$ cat src/rtl/neuron_folded_nbits.sv
// neuron_folded_nbits
//   Folded N-bit neuron. A vector of N_INPUTS weight/input pairs arrives as
//   N_INPUTS/P beats of P lanes each. Each beat's P products are added into a
//   wide signed accumulator seeded with the vector's bias. After the last beat,
//   the accumulator is arithmetically shifted right by SHIFT and passed through
//   the selected activation. The N-bit result is then held on a valid/ready port.
//
// Ports
//   clk           clock, rising edge
//   rst           asynchronous, active-high reset
//   in_valid_i    beat on w_chunk_i/x_chunk_i/bias_i/mode_i is valid
//   in_ready_o    block accepts a beat this cycle (decoded from state only)
//   w_chunk_i     P packed signed weights, lane i at [i*N +: N]
//   x_chunk_i     P packed signed inputs, lane i at [i*N +: N]
//   bias_i        signed bias, used only on the first beat of a vector
//   mode_i        0 = saturated ReLU, 1 = signed saturate; used on first beat
//   out_valid_o   result available (decoded from state only)
//   out_ready_i   consumer takes the result
//   out_o         signed activated result (registered)
//   sat_o         result was clamped to MAX or MIN (registered)
module neuron_folded_nbits #(
  parameter int N        = 8,
  parameter int N_INPUTS = 32,
  parameter int P        = 4,
  parameter int SHIFT    = 0
) (
  input  logic                  clk,
  input  logic                  rst,
  input  logic                  in_valid_i,
  output logic                  in_ready_o,
  input  logic [N*P-1:0]        w_chunk_i,
  input  logic [N*P-1:0]        x_chunk_i,
  input  logic signed [N-1:0]   bias_i,
  input  logic                  mode_i,
  output logic                  out_valid_o,
  input  logic                  out_ready_i,
  output logic signed [N-1:0]   out_o,
  output logic                  sat_o
);

  // Accumulator width: wide enough for N_INPUTS full products plus the bias.
  localparam int ACC_W  = 2*N + $clog2(N_INPUTS) + 1;
  localparam int PSUM_W = 2*N + $clog2(P);
  localparam int BEATS  = N_INPUTS / P;
  localparam int CNT_W  = (BEATS > 1) ? $clog2(BEATS) : 1;

  localparam logic [CNT_W-1:0] LAST_CNT = CNT_W'(BEATS - 1);

  // Activation bounds at accumulator width and at result width.
  localparam logic signed [ACC_W-1:0] MAX_A = {{(ACC_W-N+1){1'b0}}, {(N-1){1'b1}}};
  localparam logic signed [ACC_W-1:0] MIN_A = {{(ACC_W-N+1){1'b1}}, {(N-1){1'b0}}};
  localparam logic signed [N-1:0]     MAX_N = {1'b0, {(N-1){1'b1}}};
  localparam logic signed [N-1:0]     MIN_N = {1'b1, {(N-1){1'b0}}};

  typedef enum logic [1:0] {
    ST_ACCUM = 2'd0,
    ST_ACT   = 2'd1,
    ST_HOLD  = 2'd2
  } state_t;

  state_t                    state_q, state_d;
  logic [CNT_W-1:0]          cnt_q, cnt_d;
  logic signed [ACC_W-1:0]   acc_q, acc_d;
  logic                      mode_q, mode_d;
  logic signed [N-1:0]       out_q, out_d;
  logic                      sat_q, sat_d;

  logic signed [2*N-1:0]     prod_s [P];
  logic signed [PSUM_W-1:0]  psum_s;
  logic signed [ACC_W-1:0]   r_s;
  logic signed [N-1:0]       act_out_s;
  logic                      act_sat_s;

  // Full-precision lane products; assignment context gives the 2N-bit multiply.
  for (genvar g = 0; g < P; g++) begin : g_lane
    assign prod_s[g] = $signed(w_chunk_i[g*N +: N]) * $signed(x_chunk_i[g*N +: N]);
  end

  // Sum of the lane products, each sign-extended to the partial-sum width.
  always_comb begin
    psum_s = '0;
    for (int i = 0; i < P; i++) begin
      psum_s = psum_s + PSUM_W'(prod_s[i]);
    end
  end

  // Fixed-point shift followed by the selected activation.
  always_comb begin
    r_s       = acc_q >>> SHIFT;
    act_out_s = r_s[N-1:0];
    act_sat_s = 1'b0;
    if (mode_q == 1'b0) begin
      if (r_s[ACC_W-1]) begin
        act_out_s = '0;
        act_sat_s = 1'b0;
      end else if (r_s > MAX_A) begin
        act_out_s = MAX_N;
        act_sat_s = 1'b1;
      end else begin
        act_out_s = r_s[N-1:0];
        act_sat_s = 1'b0;
      end
    end else begin
      if (r_s > MAX_A) begin
        act_out_s = MAX_N;
        act_sat_s = 1'b1;
      end else if (r_s < MIN_A) begin
        act_out_s = MIN_N;
        act_sat_s = 1'b1;
      end else begin
        act_out_s = r_s[N-1:0];
        act_sat_s = 1'b0;
      end
    end
  end

  // Next-state and datapath update; every register holds unless changed below.
  always_comb begin
    state_d = state_q;
    cnt_d   = cnt_q;
    acc_d   = acc_q;
    mode_d  = mode_q;
    out_d   = out_q;
    sat_d   = sat_q;
    case (state_q)
      ST_ACCUM: begin
        // in_ready is high in this state, so in_valid alone means acceptance.
        if (in_valid_i) begin
          if (cnt_q == '0) begin
            acc_d  = ACC_W'(bias_i) + ACC_W'(psum_s);
            mode_d = mode_i;
          end else begin
            acc_d  = acc_q + ACC_W'(psum_s);
          end
          if (cnt_q == LAST_CNT) begin
            cnt_d   = '0;
            state_d = ST_ACT;
          end else begin
            cnt_d   = cnt_q + CNT_W'(1);
          end
        end else begin
          state_d = ST_ACCUM;
        end
      end
      ST_ACT: begin
        out_d   = act_out_s;
        sat_d   = act_sat_s;
        state_d = ST_HOLD;
      end
      ST_HOLD: begin
        if (out_ready_i) begin
          state_d = ST_ACCUM;
        end else begin
          state_d = ST_HOLD;
        end
      end
      default: begin
        state_d = ST_ACCUM;
        cnt_d   = '0;
      end
    endcase
  end

  // State and datapath registers; reset discards any partial vector.
  always_ff @(posedge clk or posedge rst) begin
    if (rst) begin
      state_q <= ST_ACCUM;
      cnt_q   <= '0;
      acc_q   <= '0;
      mode_q  <= 1'b0;
      out_q   <= '0;
      sat_q   <= 1'b0;
    end else begin
      state_q <= state_d;
      cnt_q   <= cnt_d;
      acc_q   <= acc_d;
      mode_q  <= mode_d;
      out_q   <= out_d;
      sat_q   <= sat_d;
    end
  end

  // Handshake flags depend only on the state register.
  assign in_ready_o  = (state_q == ST_ACCUM);
  assign out_valid_o = (state_q == ST_HOLD);
  assign out_o       = out_q;
  assign sat_o       = sat_q;

endmodule

$ cat config.mk
export PLATFORM = asap7
export DESIGN_NAME = neuron_folded_nbits
export DESIGN_NICKNAME = d
export VERILOG_FILES = /design/src/rtl/neuron_folded_nbits.sv
export SDC_FILE = /design/constraint.sdc
export NUM_CORES = 1
export LEC_CHECK = 0
export BUFFER_PORTS_ARGS = -buffer_cell BUFx2_ASAP7_75t_R
export CAP_MARGIN = 10
export CORE_MARGIN = 1.2
export CORE_UTILIZATION = 30
export CORNER = BC
export DETAILED_ROUTE_END_ITERATION = 7
export GPL_TIMING_DRIVEN = 1
export HOLD_SLACK_MARGIN = 10.0
export PLACE_DENSITY = 0.5
export SLEW_MARGIN = 20
export SYNTH_ARGS = -nofsm -noshare
export SYNTH_HDL_FRONTEND = slang
export SYNTH_SLANG_ARGS = --single-unit
$ cat constraint.sdc
# times in ps, capacitances in fF
create_clock -name clk -period 1312 [get_ports clk]
set_input_delay 262.4 -clock clk [delete_from_list [all_inputs] [get_ports clk]]
set_output_delay 262.4 -clock clk [all_outputs]
set_load 1 [all_outputs]
==> run summary, run 1 <==
The total count of hold-check failures in the final report was 0; the register cell area after layout was 14.03 um2. The run gives 0 as the max-cap check violation count. The number of cells produced by synthesis is 1915, and the achievable frequency is 898.8 MHz. The number of input and output port buffers inserted was 87.

The number of gates resized after cts was 0; the routed wire length was 4.474 mm. The run gives 0 ps as the accumulated negative setup slack. TritonCTS created 5 clock buffers.

Synthesis instantiated 51 different standard cells from the library. Using the TritonRoute via totals, the vias-per-cell ratio works out to 6.362. The area growth from synthesis to final layout is 4.300%. The flop and latch count out of synthesis is 37. Total grt overflow: 0. Entering global routing, the biggest net connects 38 pins.

Clock insertion delay at the later pin of the skew report: 38 ps. CTS placed an instance of BUFx8 at the clock tree root. The logs give 0.06490 for the global router's overall resource usage and 0 for the number of design rule violations left after detail routing. The worst setup path is captured at a flip-flop. Summing all multi-input logic gate instances after layout gives 169.4 um2. The number of setup buffers added after CTS is 0. The die covers 845.8 um2.

The tree built by TritonCTS fans out to 37 sinks. The proportion of synthesized flip-flops having asynchronous set or reset is 1.000. The depth of the CTS H-tree was 2. The critical path is of the in -> reg type.

For this design, the CTS-stage hold fixing added 0 buffers. The netlist area before placement is 213.6 um2, and the relative slew slack is 0.4293. The first global-routing pass estimated 7.306 mm of wire. The post-CTS clock slew at the launch and capture registers of the worst setup and hold paths is 12 ps, and the required arrival time at the worst endpoint is 1334 ps. Dividing the detail-routed wire length by the instance count gives 2.034 um.

The final layout contains 2307 nets. Setup repair after global routing left no endpoint under its margin. Pin placement for this block handled 88 I/O pins. The min-delay analysis places its worst path in the category reg -> reg. In this run the deepest clock path goes through 2 buffers.

The portion of synthesized cell area occupied by the leading cell type is 0.2647, and the half-perimeter wire length after detailed placement is 3.985 mm. Via count of the first global-routing pass: 14158. Fill cells in the final layout number 3475. In this design, the critical path's most frequently occurring cell is FAx1.

The library cell with the largest summed area after synthesis is FAx1. The flow ran to the end, and the final reports show no timing, DRC or antenna violations. The tools report the total setup violations reported at the end of the flow as 0. At the pin with the least slew margin, the transition time is 182.6 ps. The minimum period implied by the final worst setup slack was 1113 ps. The number of warnings printed during yosys synthesis is 1.

For the worst setup path, the data arrival time is 1135 ps. The starting density of the core was 0.3032. For the count of final max-slew check failures, the log shows 0. TritonCTS built the clock tree. The share of post-route cells with drive strength above 1 works out to 0.3547. By area the synthesized netlist is led by FAx1 (26%), XNOR2x2 (11%), INVx1 (10%).

0 antenna diodes ended up in the layout. Share of synthesized area occupied by flip-flops and latches: 0.06567. The total core area was 704.4 um2.

The initialized floorplan defines 98 standard-cell rows. The final critical-path share of the clock period is 0.8480. Startpoint type of the worst setup path: a primary input. The tools report the starting DRC count in detailed routing as 310.

The delay of the slowest critical-path stage is 97 ps. The tools report the final weighted congestion of routability-driven global placement as 0.5555. The dominant synthesized flop cell is DFFASRHQNx1. The overall die height is 29.08 um. The first detailed-routing pass ran for 4 iterations. The biggest fanout along the worst timing path is 14, and the overall die width is 29.08 um.

Cell class contributing the biggest share of worst-path delay: adder cells. The clock arrives with 2.600 ps of skew. The via total after detailed routing is 13997.

Among all stages on the critical path, the largest delay is contributed by FAx1. The mean post-synth cell area came out at 0.1115 um2. The number of buffers and inverters on the critical path is 8. Once detail routing completed, the nets flagged for antenna violations numbered 0.
## final timing paths
check	start	end	slack, ps	depth (start not counted)
max	x_chunk_i[4]	acc_q[18]$_DFFE_PP0P_	199	32
min	out_o[7]$_DFFE_PP0P_	out_o[7]$_DFFE_PP0P_	38	1
max reg2reg	acc_q[0]$_DFFE_PP0P_	acc_q[20]$_DFFE_PP0P_	828	18
min reg2reg	out_o[7]$_DFFE_PP0P_	out_o[7]$_DFFE_PP0P_	38	1
max in group asynchronous	rst	acc_q[1]$_DFFE_PP0P_	1017	3
min in group asynchronous	rst	out_o[5]$_DFFE_PP0P_	241	2
## sequential cells by signal, summed over array words and instances, names as in the netlist
signal   count
out_o        8
acc_q       22
cnt_q        3
sat_o        1
state_q      2
mode_q       1
## per-stage QoR
stage	utilization	instance area [um2]	hold slack, ps	setup slack [ps]	std cells
after global routing	0.3163	222.8	39.17	154.8	2200
final	0.3163	222.8	38.34	199.4	2200
after global placement	0.3137	221.0	38.01	168.1	2190
after detailed placement	0.3137	221.0	38.22	158.9	2190
after CTS	0.3158	222.4	38.49	197.9	2198
after floorplan	-	215.2	36.88	230.1	1951
## per-layer routing
metal  wire length [um]  global-route usage  vias up
M4                  205            0.005723       49
M5                  108             0.01094        0
M2                 1736              0.1501     8308
M6                    0                   0        0
M7                    0                   0        -
M1                    -                   -     5143
M3                 2423              0.1449      497
## placed cells by master, fill, tap and decap left out, drive strengths merged, types with 19 or more instances in the layout
cell         n
OR2         24
NOR2        56
OA211       29
OAI21       22
DFFASRHQN   37
XOR2        57
FA         277
AND2       237
AOI21       29
NAND2       87
MAJ         52
AO21        59
XNOR2      152
TIEHI       37
OR3         19
AND3        49
OA21        31
INV        509
BUF         98
## cells in the mapped netlist (all sizes together), types with 4 or more instances
cell,number
INV,508
FA,277
AND2,237
XNOR2,152
BUF,96
NAND2,87
AO21,59
XOR2,57
NOR2,56
MAJ,52
AND3,49
DFFASRHQN,37
OA21,31
AOI21,29
OA211,29
OR2,24
OAI21,22
OR3,19
AND4,11
OR4,10
AO32,8
AO221,7
AOI211,7
NOR3,7
OR5,6
AOI22,5
OA22,5
AO22,4
OA31,4
OAI22,4
## logic make-up after synthesis
logic type | after synthesis | share of synthesized area
buffers and inverters | 604 | 0.1408
and+or+nand+nor | 511 | 0.2158
adders and majority gates | 329 | 0.2967
AOI/OAI and AO/OA | 224 | 0.1234
xor gates and xnor gates | 209 | 0.1575
DFF | 37 | 0.06567
other | 1 | 0.0002048
## final cells by class
type	instances	area share
multi-input combinational	1273	0.7606
inverter	508	0.09974
timing repair buffer	91	0.03082
clock inverter	1	0.0003927
tie	37	0.007264
tap	246	0.03220
clock buffer	7	0.006021
sequential	37	0.06296
Power of run 1 is left out: the tool's default activity adds up to more than one toggle a clock period on the data nets, which glitch-free logic cannot reach.
==> run 2, diff against run 1 <==
--- a/config.mk
+++ b/config.mk
@@ -13,7 +13,7 @@
 export DETAILED_ROUTE_END_ITERATION = 7
 export GPL_TIMING_DRIVEN = 1
 export HOLD_SLACK_MARGIN = 10.0
-export PLACE_DENSITY = 0.5
+export PLACE_DENSITY = 0.52
 export SLEW_MARGIN = 20
 export SYNTH_ARGS = -nofsm -noshare
 export SYNTH_HDL_FRONTEND = slang
==> constraint.sdc (replaced) <==
# times in ps, capacitances in fF
create_clock -name clk -period 895 [get_ports clk]
set_input_delay 179 -clock clk [delete_from_list [all_inputs] [get_ports clk]]
set_output_delay 179 -clock clk [all_outputs]
set_load 1 [all_outputs]
==> run 2 against run 1 <==
  * The flow now finishes with violations (negative setup slack)
  * Die area stayed put
  * Final cell count is 16% higher
  * First-iteration DRC count is 42% higher
  * Register-to-register slack worse by 400 ps
  * Wire length is 7.7% higher
==> run summary, run 2 (same netlist as run 1, synthesis figures left out) <==
The library cells used most frequently in the layout, excluding fill and tap cells, are INVx1 (506), BUFx3 (327), FAx1 (277). The flip-flop count of the largest register, all copies and words added was 22 (unchanged). The tools report the post-cts hold buffer count as 0 (unchanged). The tools report the total setup violations reported at the end of the flow as 7 (+7). The largest net degree at the start of global routing is 38 (unchanged), and the average detailed-routed wire length per instance is 1.890 um (-7.1%). The checks that failed: negative setup slack. Number of input and output port buffers inserted: 87 (unchanged).

Worst hold-check path type: reg -> reg. The transition time at the pin with the least slew margin is 185.1 ps (+2.483 ps), and the M2 layer wirelength in the final routing is 1.792 mm (+3.2%). The max-cap check violation count is 0 (unchanged), and the final critical-path share of the clock period is 1.028. Setup repair after global routing could not meet its margin everywhere. The largest individual stage delay along the critical path comes from the cell FAx1. The global router's overall resource usage came out at 0.06997 (+0.005075). The sum of M4 wire segment lengths after detailed routing was 277 um (+35%).

Total number of clock tree sinks: 37 (unchanged). The overall die height was 29.08 um (unchanged). Startpoint type of the worst setup path: a primary input. Cell class contributing the biggest share of worst-path delay: adder cells.

The number of placed I/O pins was 88 (unchanged); the routed wire length was 4.819 mm (+7.7%). The run gives 0.5834 (+5.0%) as the final weighted congestion of routability-driven global placement. Type of the worst setup path: in -> reg.

The minimum period implied by the final worst setup slack came out at 919.7 ps. The most common cell after layout, fill and taps aside was INVx1. The number of clock buffers inserted by TritonCTS is 5 (unchanged), and the delay of the slowest critical-path stage is 45 ps (-52 ps). The starting DRC count in detailed routing came out at 439 (+42%). The multi-input gate area in the final layout was 170.5 um2 (+0.61%); the via total after detailed routing was 15537 (+11%).

The tools report the hold path startpoint as out_o[7]$_DFFE_PP0P_. The cell depth of the worst flop-to-flop path was 18 (unchanged). The share of post-route cells with drive strength above 1 came out at 0.4553 (+0.1006). STA classifies the critical path endpoint as a flip-flop. The standard-cell row count was 98 (unchanged); the number of design rule violations left after detail routing was 0 (unchanged). The number of detailed-routing iterations run before antenna repair is 4 (unchanged). The tools report the total inserted antenna cells as 0 (unchanged). The via count of the first global-routing pass is 15737 (+11%). The first element of the critical path was w_chunk_i[19]. The tools report the total core area as 704.4 um2 (unchanged). The starting density of the core is 0.3032 (unchanged), and the relative slew slack is 0.4215 (-0.007759). Cell type with the highest occurrence count on the critical path: FAx1.

The register cell area after layout was 14.03 um2 (unchanged). The number of cells on the worst hold path was 1 (unchanged); the total count of hold-check failures in the final report was 0 (unchanged). The data arrival time at the worst-slack endpoint was 942 ps (-193 ps). The cell sitting at the root of the clock tree is a BUFx8. The run gives -24.75 ps (-224.1 ps) as the smallest setup slack after layout. Launch point of the worst reg-to-reg path: acc_q[0]$_DFFE_PP0P_.

The die footprint came out at 845.8 um2 (unchanged). For the buffer levels on the longest clock path, the log shows 2 (unchanged). The logs give 1.923 ps (-0.6766 ps) for the worst setup skew after layout and 4.464 mm (+12%) for the half-perimeter wire length after detailed placement. The achievable frequency is 1087 MHz, and the routed length on M3 is 2.670 mm (+10%). The count of cell instances traversed by the critical path is 36 (+13%). The post-CTS clock slew at the launch and capture registers of the worst setup and hold paths is 11 ps (about the same), and the global-route wire length before repair is 7.923 mm (+8.4%). The biggest fanout along the worst timing path works out to 6 (-8).

The flow ran to the end, but the final reports show violations. The overall die width was 29.08 um (unchanged); the accumulated negative setup slack was -124.9 ps (-124.9 ps). The depth of the CTS H-tree was 2 (unchanged). For the number of filler cells placed in the layout, the log shows 3559 (+2.4%).

The count of final max-slew check failures was 0 (unchanged). Area growth from synthesis to final layout: 20.48%. Average vias per placed instance: 6.093 (-4.2%). The count of buffer and inverter cells on the critical path was 12 (+4). Total grt overflow: 0 (unchanged). TritonCTS built the clock tree.

The number of nets with antenna violations after detailed routing is 0 (unchanged), and the clock insertion delay at the later pin of the skew report is 37 ps (about the same). The logs give 2657 (+15%) for the total number of nets in the final design and 917 ps (-417 ps) for the required arrival time at the worst endpoint. Ranked by flip-flop count, first place goes to acc_q.
-- run 2: cell count changes in the layout (fill, tap and decap cells not counted), sizes merged --
cell,delta
BUF,+351
INV,-1
-- run 2: stage by stage --
stage               instance area [um2]  hold WS [ps]    util  std cells  worst slack (ps)
finish                            257.4         38.58  0.3653       2550            -24.75
global route                      257.4         39.81  0.3653       2550            -61.48
CTS                               255.4         38.86  0.3626       2540            -31.76
detailed placement                251.7         38.58  0.3573       2518            -83.45
global placement                  251.7         38.25  0.3573       2518            -79.87
floorplan                         217.5         36.88       -       1951            -71.14
-- run 2: layout make-up --
type | instances | area share
tie | 37 | 0.006289
timing repair buffer | 441 | 0.1568
tap | 246 | 0.02787
clock buffer | 8 | 0.005665
sequential | 37 | 0.05450
inverter | 508 | 0.08645
multi-input combinational | 1273 | 0.6625
-- run 2: final timing paths --
path	slack, ps	endpoint
max	-25	acc_q[20]$_DFFE_PP0P_
min	39	out_o[7]$_DFFE_PP0P_
max reg2reg	424	acc_q[20]$_DFFE_PP0P_
min reg2reg	39	out_o[7]$_DFFE_PP0P_
max in group asynchronous	678	acc_q[1]$_DFFE_PP0P_
min in group asynchronous	150	acc_q[0]$_DFFE_PP0P_
-- run 2: what timing repair did --
action,CTS,global route
setup buffers,14,8
cloned,0,0
resized for setup,27,23
pin swaps,54,58
endpoints found under the setup margin,8,10
-- run 2: metal layers --
layer	global-route usage	up-vias	share of wire
M1	-	5839	-
M2	0.1573	9066	0.37
M4	0.008317	49	0.057
M5	0.008438	2	0.016
M6	0	0	0.00042
M3	0.1607	581	0.55
M7	0	-	0
Power of run 2 is left out for the same reason.
